**config.mk**
```make
export PLATFORM = ihp-sg13g2
export DESIGN_NAME = sqr_iter
export DESIGN_NICKNAME = d
export VERILOG_FILES = /design/src/rtl/sqr_iter.sv
export SDC_FILE = /design/constraint.sdc
export NUM_CORES = 1
export LEC_CHECK = 0
export BUFFER_PORTS_ARGS = -buffer_cell sg13g2_buf_2
export CAP_MARGIN = 20
export CORE_MARGIN = 20
export CORE_UTILIZATION = 30
export DETAILED_ROUTE_END_ITERATION = 12
export HOLD_SLACK_MARGIN = 0.15
export PLACE_DENSITY = 0.53
export SLEW_MARGIN = 25
export SYNTH_ARGS = -nofsm -noshare
export SYNTH_HDL_FRONTEND = slang
export SYNTH_SLANG_ARGS = --single-unit
```
**constraint.sdc**
```tcl
create_clock -name clk -period 3.01 [get_ports clk]
set_clock_uncertainty 0.1 [all_clocks]
set_input_delay 0.1505 -clock clk [delete_from_list [all_inputs] [get_ports clk]]
set_output_delay 0.1505 -clock clk [all_outputs]
set_load 0.01 [all_outputs]
```
**src/rtl/sqr_iter.sv**
```systemverilog
// Iterative shift-add squarer: y = x*x for an unsigned WIDTH-bit operand,
// one multiplier bit per clock, start/result_valid handshake.
module sqr_iter #(
  parameter int WIDTH = 8
) (
  input  logic               clk,
  input  logic               rst,
  input  logic               start,
  input  logic [WIDTH-1:0]   x,
  output logic               busy,
  output logic               result_valid,
  output logic [2*WIDTH-1:0] y
);

  localparam int CW = $clog2(WIDTH);

  typedef enum logic [1:0] {
    IDLE = 2'b00,
    CALC = 2'b01,
    DONE = 2'b10
  } state_t;

  state_t             state_q, state_d;
  logic [2*WIDTH-1:0] mcand_q, mcand_d;
  logic [2*WIDTH-1:0] acc_q, acc_d;
  logic [2*WIDTH-1:0] y_q, y_d;
  logic [2*WIDTH-1:0] acc_next;
  logic [WIDTH-1:0]   mult_q, mult_d;
  logic [CW-1:0]      cnt_q, cnt_d;
  logic               accept;
  logic               last;

  assign accept   = start && (state_q == IDLE || state_q == DONE);
  assign last     = (cnt_q == '0);
  assign acc_next = acc_q + (mult_q[0] ? mcand_q : '0);

  // NOTE: sequential state uses non-blocking assignments so every register
  // samples the pre-edge values of the others, independent of block order.
  always_ff @(posedge clk or negedge rst) begin
    if (!rst) begin
      state_q <= IDLE;
    end else begin
      state_q <= state_d;
    end
  end

  // NOTE: every combinational output gets a default first, so no path
  // through the case leaves it unassigned and a latch cannot be inferred.
  always_comb begin
    state_d = state_q;
    case (state_q)
      IDLE:    if (start) state_d = CALC;
      CALC:    if (last)  state_d = DONE;
      DONE:    if (start) state_d = CALC;
      default: state_d = IDLE;
    endcase
  end

  always_comb begin
    busy         = 1'b0;
    result_valid = 1'b0;
    case (state_q)
      CALC:    busy         = 1'b1;
      DONE:    result_valid = 1'b1;
      default: ;
    endcase
  end

  // Datapath: load on an accepted start, otherwise one add/shift step per CALC cycle.
  always_comb begin
    mcand_d = mcand_q;
    mult_d  = mult_q;
    acc_d   = acc_q;
    cnt_d   = cnt_q;
    y_d     = y_q;
    if (accept) begin
      mcand_d = {{WIDTH{1'b0}}, x};
      mult_d  = x;
      acc_d   = '0;
      cnt_d   = CW'(WIDTH - 1);
    end else if (state_q == CALC) begin
      acc_d   = acc_next;
      mcand_d = mcand_q << 1;
      mult_d  = mult_q >> 1;
      if (last) begin
        y_d = acc_next;
      end else begin
        cnt_d = cnt_q - 1'b1;
      end
    end
  end

  always_ff @(posedge clk or negedge rst) begin
    if (!rst) begin
      mcand_q <= '0;
      mult_q  <= '0;
      acc_q   <= '0;
      cnt_q   <= '0;
      y_q     <= '0;
    end else begin
      mcand_q <= mcand_d;
      mult_q  <= mult_d;
      acc_q   <= acc_d;
      cnt_q   <= cnt_d;
      y_q     <= y_d;
    end
  end

  assign y = y_q;

endmodule

```
==> flow_summary.ini, run 1 <==
[outcome]
status = complete, but fails checks
violations = max-fanout violations

[place]
post-place-ws_ps = 1080
globalplace.congestion = 0.482
dp_hpwl_um = 10300
portBuffers = 28
post-place-cells = 511
dpl_cell_area_sq_um = 7140

[setup_path]
start_kind = register
crit-reg2reg-capture = acc_q[14]
reg2reg_depth = 10
r2r_start = mult_q[0]
crit_type = reg2reg
path_max_fanout = 8
r2r_slack_ps = 1030
crit_required_ps = 3090
crit_path_end_kind = register
crit_arrival_ps = 2060

[global_routing]
global_route.overflow_total = 0
gr-usage-all-layers = 0.0506
antenna_found_initial = 0
grt_max_degree = 17
grt_pass1_wl_um = 21300
grt_pass1_vias = 3440

[layout]
finalInstanceArea_sq_um = 8070
fin_util = 0.361
n_antenna_cell = 0
num-nets-final = 551
syn2layout_area_growth_pct = 16.4
drive_gt1_frac = 0.0887
fillCellCount = 1478
final_cells = 541

[synth]
synth_warnings = 1
synthTopCellsByArea = dfrbpq_1 (43%), nand2_1 (8.0%), o21ai_1 (7.6%)
ys.flop_type = dfrbpq_1
synth_top_area_frac = 0.431
ys_seq_elements = 61
yosysTopAreaCell = dfrbpq_1
yosys.cell_types.count = 31
seq_area_frac_synth = 0.431
syn_avg_cell_area_sq_um = 14.5
synthCells = 477
syn_area_sq_um = 6930
yosysMostFrequentCell = nand2_1
synthTopCellsByCount = nand2_1 (76), dfrbpq_1 (61), o21ai_1 (58), buf_1 (27), a22oi_1 (26)
synthesis.nets = 488

[power]
fin_total_pwr_mw = 4.08
leakage_nw = 932
power_frac_seq = 0.426
power_density_nw_per_um2 = 506
p_switching_mw = 1.24
p_int_mw = 2.84
swShare = 0.303
clkPwrFrac = 0.268
ir_worst_vdd_mv = 4.85
combPwrFrac = 0.306

[floorplan]
io_pins = 29
die-area_sq_um = 36900
n_tap_cell = 0
num_rows = 39
die_w_um = 192
initial_core_util = 0.310
die_y_um = 192
core_sq_um = 22400

[timing]
relSlewSlack = 0.819
setup_viol = 0
hold_viol_final = 0
clock.fmax_mhz = 505
fin_crit_ps = 1980
rsz0062_at_grt = no
fanout_violations = 1
min_period_over_period = 0.657
setup_slack_ps = 1030
slew_violations = 0
tightestPinTransition_ps = 454
whs_ps = 183
tns_ps = 0

[clock_tree]
cts_tree = done
path_clk_slew_ps = 30
clockRootBuffer = buf_8
cts_sinks = 61
postCtsSetupBuffers = 0
clk_path_buf_depth = 2
clk_latency_ps = 300
cts_buffers = 17
htreeDepth = 4

[routing]
drt-wirelength-per-cell_um = 24.5
vias = 3427
drt_iter0_markers = 145
detail-route-antenna-nets = 0
post_drt_via_cell_ratio = 6.33
drtPass1Iterations = 4
drt_drc_violations_left = 0
finalWirelength_um = 13200

[min_path]
hp-class = reg2reg
min-delay-start = y[12]
min_to = y[12]
hold_depth = 2

[run]
maxCapViolCount = 0
[worst max-delay path: stages (launching register included)]
cell      delay (ps)
dfrbpq_1         250
buf_1            180
buf_1            180
a21oi_1           70
nor4_1           400
nor2_1           100
o21ai_1          120
o21ai_1          100
nor3_2           120
a21o_1           140
a21o_1           100
[layer usage]
layer   up-vias  GRT usage  wire length [um]
Metal5        -          0                 0
Metal4        0    0.00134               285
Metal3       50     0.0791              5660
Metal2     1570      0.128              7300
Metal1     1807          -                 -
[worst max-delay path by stage]
| stage | from | endpoint | cells after the start | slack (ps) |
|---|---|---|---|---|
| after floorplan | mcand_q[1] | y[8] | 9 | 1460 |
| after global placement | mcand_q[0] | acc_q[15] | 8 | 1130 |
| after detailed placement | mult_q[0] | y[15] | 9 | 1080 |
| after global routing | mult_q[0] | acc_q[14] | 10 | 920 |
| after CTS | mult_q[0] | acc_q[14] | 9 | 1070 |
| final | mult_q[0] | acc_q[14] | 10 | 1030 |
[area by class of cell]
class / instances / area (sq um) / area share
clock buffers: 17 / 749 / 0.0929
inverters: 23 / 127 / 0.0157
repair buffers: 89 / 787 / 0.0976
flip-flops and latches: 61 / 2990 / 0.370
multi-input cells: 348 / 3400 / 0.421
clock inverters: 3 / 16.3 / 0.00202
[sequential cells by signal, summed over array words and instances (netlist names)]
| register | count |
|---|---|
| y | 16 |
| mcand_q | 16 |
| mult_q | 8 |
| acc_q | 16 |
| cnt_q | 3 |
| state_q | 2 |
[power groups by stage]
stage,Combinational [mW],Clock (mW),Sequential [mW]
final,1.25,1.09,1.74
after floorplan,1.00,0,1.66
after global placement,1.24,0,1.74
after CTS,1.26,1.11,1.74
after global routing,1.41,1.16,1.77
after detailed placement,1.25,0,1.75
[kinds of logic (layout without fill, tap and decap cells)]
kind of cell | after synthesis | in the layout | share of synthesized area
simple gates | 189 | 189 | 0.236
compound gates | 126 | 126 | 0.185
buf+inv | 68 | 132 | 0.0780
flops | 61 | 61 | 0.431
xor+xnor | 31 | 31 | 0.0649
mux | 2 | 2 | 0.00524
[cells in the final DEF (no fill, tap or decap)]
| master | instances |
|---|---|
| or2_2 | 1 |
| or4_1 | 3 |
| buf_2 | 28 |
| nand4_1 | 9 |
| nand3b_1 | 5 |
| xnor2_1 | 18 |
| a21oi_1 | 20 |
| nor3_1 | 12 |
| dfrbpq_1 | 61 |
| xor2_1 | 13 |
| nand2b_1 | 6 |
| inv_2 | 1 |
| a22oi_1 | 26 |
| buf_1 | 51 |
| and3_1 | 6 |
| nor4_1 | 5 |
| and2_1 | 11 |
| buf_8 | 1 |
| o21ai_1 | 58 |
| nand2_1 | 76 |
| nor2b_1 | 8 |
| mux2_1 | 2 |
| nor2_1 | 25 |
| and4_1 | 2 |
| a21o_1 | 16 |
| nor3_2 | 1 |
| or2_1 | 5 |
| buf_16 | 16 |
| a221oi_1 | 6 |
| dlygate4sd3_1 | 10 |
| inv_1 | 25 |
| nand3_1 | 14 |
[timing repair]
| item | in CTS | in global routing |
|---|---|---|
| hold buffers | 10 | 0 |
| resized for setup | 0 | 0 |
| hold endpoints to repair | 30 | 0 |
| endpoints found under the setup margin | 0 | 0 |
Power figures use the tool's default switching activity.
==> run 2: changes to the inputs <==
PLACE_DENSITY = 0.54   (was 0.53)
clock period = 1.6 ns   (was 3.01 ns; I/O delays follow)
==> flow_summary.ini, run 2 (synthesis gave the netlist of run 1 again) <==
[layout]
final_cells = 607
final_common_cell = buf_1
layout_common_cells = buf_1 (98), nand2_1 (73), o21ai_1 (58), dfrbpq_1 (53), buf_2 (41)
fin_util = 0.389
num-nets-final = 617
n_antenna_cell = 0
drive_gt1_frac = 0.140
syn2layout_area_growth_pct = 25.5

[place]
dp_hpwl_um = 10900
post-place-cells = 568
portBuffers = 28
globalplace.congestion = 0.478

[routing]
drt-metal2-wl_um = 7770
metal4_length_um = 387
finalWirelength_um = 14300
detail-route-antenna-nets = 0
metal3_length_um = 6150
drt-wirelength-per-cell_um = 23.6
drtPass1Iterations = 4
vias = 3633
drt_drc_violations_left = 0
drt_iter0_markers = 190
post_drt_via_cell_ratio = 5.99

[setup_path]
crit_type = reg2reg
critPathTopFamily = compound AO/OA/AOI/OAI gates
worstSetupEndpoint = y[9]
r2r_start = mcand_q[0]
startpoint = mcand_q[0]
critical_path.max_stage_delay_ps = 180
start_kind = register
crit_arrival_ps = 1650
critical_path_depth = 10
r2r_slack_ps = 10
crit_path_end_kind = register
reg2reg_depth = 10
path_common_cell = o21ai_1
crit-reg2reg-capture = y[9]
worstPathCellList = and2_2 -> a221oi_1 -> o21ai_1 -> buf_4 -> buf_8 -> nand3_1 -> a221oi_1 -> o21ai_1 -> xor2_1 -> o21ai_1
path_max_fanout = 7
crit_required_ps = 1660
cp_num_buf_inv = 2
cp_slowest_cell = dfrbpq_1

[clock_tree]
cts_buffers = 17
htreeDepth = 4
clk_path_buf_depth = 2
path_clk_slew_ps = 30
cts_sinks = 61
clockRootBuffer = buf_8
cts_tree = done
clk_latency_ps = 290

[global_routing]
grt_pass1_vias = 3619
grt_pass1_wl_um = 22500
global_route.overflow_total = 0
grt_max_degree = 17
antenna_found_initial = 0
gr-usage-all-layers = 0.0533

[timing]
min_period_over_period = 0.993
rsz0062_at_grt = yes
fanout_violations = 1
hold_viol_final = 0
setup_viol = 0
tightestPinTransition_ps = 386
relSlewSlack = 0.846
fin_crit_ps = 1590
slew_violations = 0
clock.fmax_mhz = 629

[floorplan]
io_pins = 29
die_y_um = 192
n_tap_cell = 0
core_sq_um = 22400
initial_core_util = 0.310
die_w_um = 192
die-area_sq_um = 36900
num_rows = 39

[power]
power_density_nw_per_um2 = 931
swShare = 0.307
power_frac_seq = 0.401
leakage_nw = 906
clkPwrFrac = 0.257
p_switching_mw = 2.49
combPwrFrac = 0.342
ir_worst_vdd_mv = 15.5
p_int_mw = 5.61

[min_path]
hp-class = reg2reg

[outcome]
status = complete, but fails checks
violations = max-fanout violations

[run]
maxCapViolCount = 0
==> run 2: layer usage <==
layer | track usage | share of wire | vias up
Metal1 | - | - | 1936
Metal2 | 0.135 | 0.54 | 1626
Metal3 | 0.0836 | 0.43 | 71
Metal4 | 0 | 0.027 | 0
Metal5 | 0 | 0 | -
==> run 2: final cells by class <==
class	instances	area (sq um)
timing repair buffer	155	1350
inverter	23	127
clock buffer	17	749
multi-input combinational	348	3450
clock inverter	3	16.3
sequential	61	3000
fill	1426	13700
==> run 2: worst min-delay path by stage <==
stage,to,start,slack (ps),depth (start not counted)
4_1_cts,y[4],y[4],190,2
6_report,y[3],y[3],180,2
5_1_grt,y[0],y[0],200,2
3_5_place_dp,mult_q[1],x[1],170,3
2_1_floorplan,acc_q[0],rst,80,0
3_3_place_gp,mult_q[5],x[5],170,3
==> run 2: power by group through the flow <==
stage,sequential (mW),clock (mW),combinational [mW]
after detailed placement,3.25,0,2.66
after global routing,3.31,2.18,3.10
after CTS,3.23,2.11,2.71
after floorplan,3.12,0,1.89
final,3.25,2.08,2.77
after global placement,3.24,0,2.62
==> run 2: repair_timing <==
| item | CTS | global route |
|---|---|---|
| setup buffers | 2 | 7 |
| endpoints found under the hold margin | 32 | 0 |
| gates resized for setup | 4 | 20 |
| pin swaps | 9 | 32 |
| setup endpoints to repair | 8 | 20 |
| hold buffers | 10 | 0 |
==> run 2: worst reg2reg max path: cells and delay by family (launching register included) <==
| family | cells | stage delay (ps) |
|---|---|---|
| flip-flops | 1 | 180 |
| AO/OA/AOI/OAI | 5 | 610 |
| AND/OR/NAND/NOR | 2 | 210 |
| XOR/XNOR | 1 | 140 |
| buffers and inverters | 2 | 220 |
==> run 2: stage by stage <==
stage / cell area [sq um] / hold WS (ps) / setup TNS [ps] / total power [mW] / setup WS [ps]
after global routing: 8700 / 196 / -1140 / 8.59 / -115
after floorplan: 6930 / 77.0 / 0 / 5.01 / 49.8
after CTS: 8570 / 186 / 0 / 8.05 / 0.976
after global placement: 7610 / 167 / -97.2 / 5.86 / -27.2
after detailed placement: 7610 / 171 / -218 / 5.91 / -52.7
final: 8700 / 183 / 0 / 8.10 / 11.4
==> run 3: changes to the inputs <==
ABC_AREA = 1   (was default)
PLACE_DENSITY = 0.55   (was 0.54)
==> flow_summary.ini, run 3 <==
[outcome]
status = complete, but fails checks
violations = max-fanout violations, negative setup slack

[global_routing]
gr-usage-all-layers = 0.0527
grt_pass1_wl_um = 18700
antenna_found_initial = 0
grt_max_degree = 17
global_route.overflow_total = 0
grt_pass1_vias = 3083

[synth]
synth_comb_area_leader = simple AND/OR/NAND/NOR gates
syn_avg_cell_area_sq_um = 15.1
synthCells = 372
yosysTopAreaCell = dfrbpq_1
syn_area_sq_um = 5600
synthSimpleGateAreaFrac = 0.236
synth-xor-area-share = 0.0207
yosys.cell_types.count = 22
ys_seq_elements = 61
synthMuxAreaShare = 0.00324
seq_area_frac_synth = 0.534
synth_warnings = 1
synthTopCellsByCount = nand2_1 (66), dfrbpq_1 (61), o21ai_1 (57), inv_1 (46), a21oi_1 (30)
synthesis.nets = 383
synthTopCellsByArea = dfrbpq_1 (53%), o21ai_1 (9.2%), nand2_1 (8.6%)
synth_compound_gate_area_share = 0.147
ys.flop_type = dfrbpq_1
yosysMostFrequentCell = nand2_1
synth_top_area_frac = 0.534

[clock_tree]
clk_latency_ps = 330
path_clk_slew_ps = 30
clockRootBuffer = buf_4
clk_path_buf_depth = 2
cts_tree = done
htreeDepth = 4
cts_sinks = 61
cts_buffers = 17

[timing]
rsz0062_at_grt = yes
hold_viol_final = 0
fanout_violations = 1
whs_ps = 187
tightestPinTransition_ps = 236
clock.fmax_mhz = 538
setup_slack_ps = -260
setup_viol = 17
slew_violations = 0
fin_crit_ps = 1860
min_period_over_period = 1.16
relSlewSlack = 0.906

[routing]
post_drt_via_cell_ratio = 5.49
drtPass1Iterations = 4
vias = 3007
drt-wirelength-per-cell_um = 21.2
drt_drc_violations_left = 0
drt_iter0_markers = 98
detail-route-antenna-nets = 0
finalWirelength_um = 11600

[power]
power_density_nw_per_um2 = 955
p_int_mw = 4.91
combPwrFrac = 0.351
fin_total_pwr_mw = 7.09
p_switching_mw = 2.18
power_frac_seq = 0.464
clkPwrFrac = 0.185
ir_worst_vdd_mv = 10.9
leakage_nw = 704
swShare = 0.308

[setup_path]
r2r_slack_ps = -260
crit_type = reg2reg
worstPathCellList = buf_2 -> nand3_1 -> nor2b_2 -> buf_1 -> buf_1 -> buf_1 -> buf_1 -> buf_1 -> buf_1 -> buf_1 -> buf_1 -> buf_1 -> buf_1 -> buf_1 -> buf_1 -> buf_2 -> a21oi_2 -> o21ai_1 -> o21ai_1
start_kind = register
crit-reg2reg-capture = y[2]
crit_arrival_ps = 1950
critical_path.max_stage_delay_ps = 210
startpoint = mult_q[0]
crit_path_end_kind = register
path_max_fanout = 5
cp_slowest_cell = dfrbpq_2
crit_required_ps = 1690
path_common_cell = buf_1
r2r_start = mult_q[0]
reg2reg_depth = 19

[place]
globalplace.congestion = 0.497
dpl_cell_area_sq_um = 6450
post-place-cells = 476
portBuffers = 28
dp_hpwl_um = 8490

[floorplan]
die-area_sq_um = 31200
initial_core_util = 0.310
num_rows = 35
die_w_um = 177
io_pins = 29
die_y_um = 177
n_tap_cell = 0
core_sq_um = 18000

[run]
maxCapViolCount = 0

[layout]
n_antenna_cell = 0
fillCellCount = 1132
final_cells = 548
layout_common_cells = buf_1 (116), dfrbpq_1 (59), o21ai_1 (57), nand2_1 (57), inv_1 (49)
final-seq-area_sq_um = 2990
num-nets-final = 546
drive_gt1_frac = 0.181
syn2layout_area_growth_pct = 32.6
multiInputGateArea_sq_um = 2350
final_common_cell = buf_1
finalInstanceArea_sq_um = 7420

[min_path]
min_to = y[13]
min-delay-start = y[13]
hp-class = reg2reg
hold_depth = 2
-- run 3: cell count changes in the layout (fill, tap and decap cells not counted), sizes merged, moves of 12 or more --
| cell | delta |
|---|---|
| inv | +23 |
| a22oi | -24 |
| a21o | -15 |
| nand2 | +13 |
| xor2 | -12 |
-- run 3: worst max-delay path, delay by kind of cell, from the launching register on --
| family | cells | cell delay (ps) |
|---|---|---|
| flip-flops | 1 | 210 |
| AO/OA/AOI/OAI | 3 | 280 |
| AND/OR/NAND/NOR | 2 | 200 |
| buffers and inverters | 14 | 950 |
-- run 3: stage by stage --
stage / setup TNS, ps / setup WS [ps] / util
2_1_floorplan: -492 / -115 / -
3_3_place_gp: -337 / -63.2 / 0.357
3_5_place_dp: -796 / -130 / 0.357
4_1_cts: -1220 / -118 / 0.409
5_1_grt: -5400 / -369 / 0.412
6_report: -2890 / -260 / 0.412
-- run 3: power by group through the flow --
stage               Combinational, mW  Sequential, mW  Clock, mW
floorplan                        1.28            3.28          0
global placement                 2.20            3.29          0
detailed placement               2.24            3.30          0
CTS                              2.43            3.30       1.34
global route                     2.81            3.35       1.40
finish                           2.49            3.29       1.31
-- run 3: layer usage --
metal,share of wire,wire length (um),vias to the layer above,GRT usage
Metal2,0.54,6210,1363,0.128
Metal4,0.019,221,2,0
Metal1,-,-,1596,-
Metal5,0.00060,7,-,0
Metal3,0.45,5160,46,0.0873
-- run 3: area by class of cell --
class	count	area share
clock buffers	29	0.0645
clock inverters	3	0.00220
inverters	46	0.0337
multi-input cells	254	0.316
flip-flops and latches	61	0.403
repair buffers	155	0.180
-- run 3: repair_timing --
item	CTS	global route
pin swaps	6	7
setup buffers	26	4
hold buffers	11	0
endpoints found under the hold margin	32	0
endpoints found under the setup margin	10	22
resized for setup	13	8
-- run 3: how the worst max path moves through the flow --
stage / to / slack [ps] / depth (start not counted)
floorplan: y[14] / -120 / 22
global placement: acc_q[15] / -60 / 23
detailed placement: y[15] / -130 / 23
CTS: acc_q[15] / -120 / 23
global route: y[2] / -370 / 19
finish: y[2] / -260 / 19
-- run 3: cell families after synthesis --
| family | count (synthesis) |
|---|---|
| and+or+nand+nor | 155 |
| AOI/OAI and AO/OA | 90 |
| DFF | 61 |
| buffers and inverters | 57 |
| xor gates and xnor gates | 8 |
| muxes | 1 |
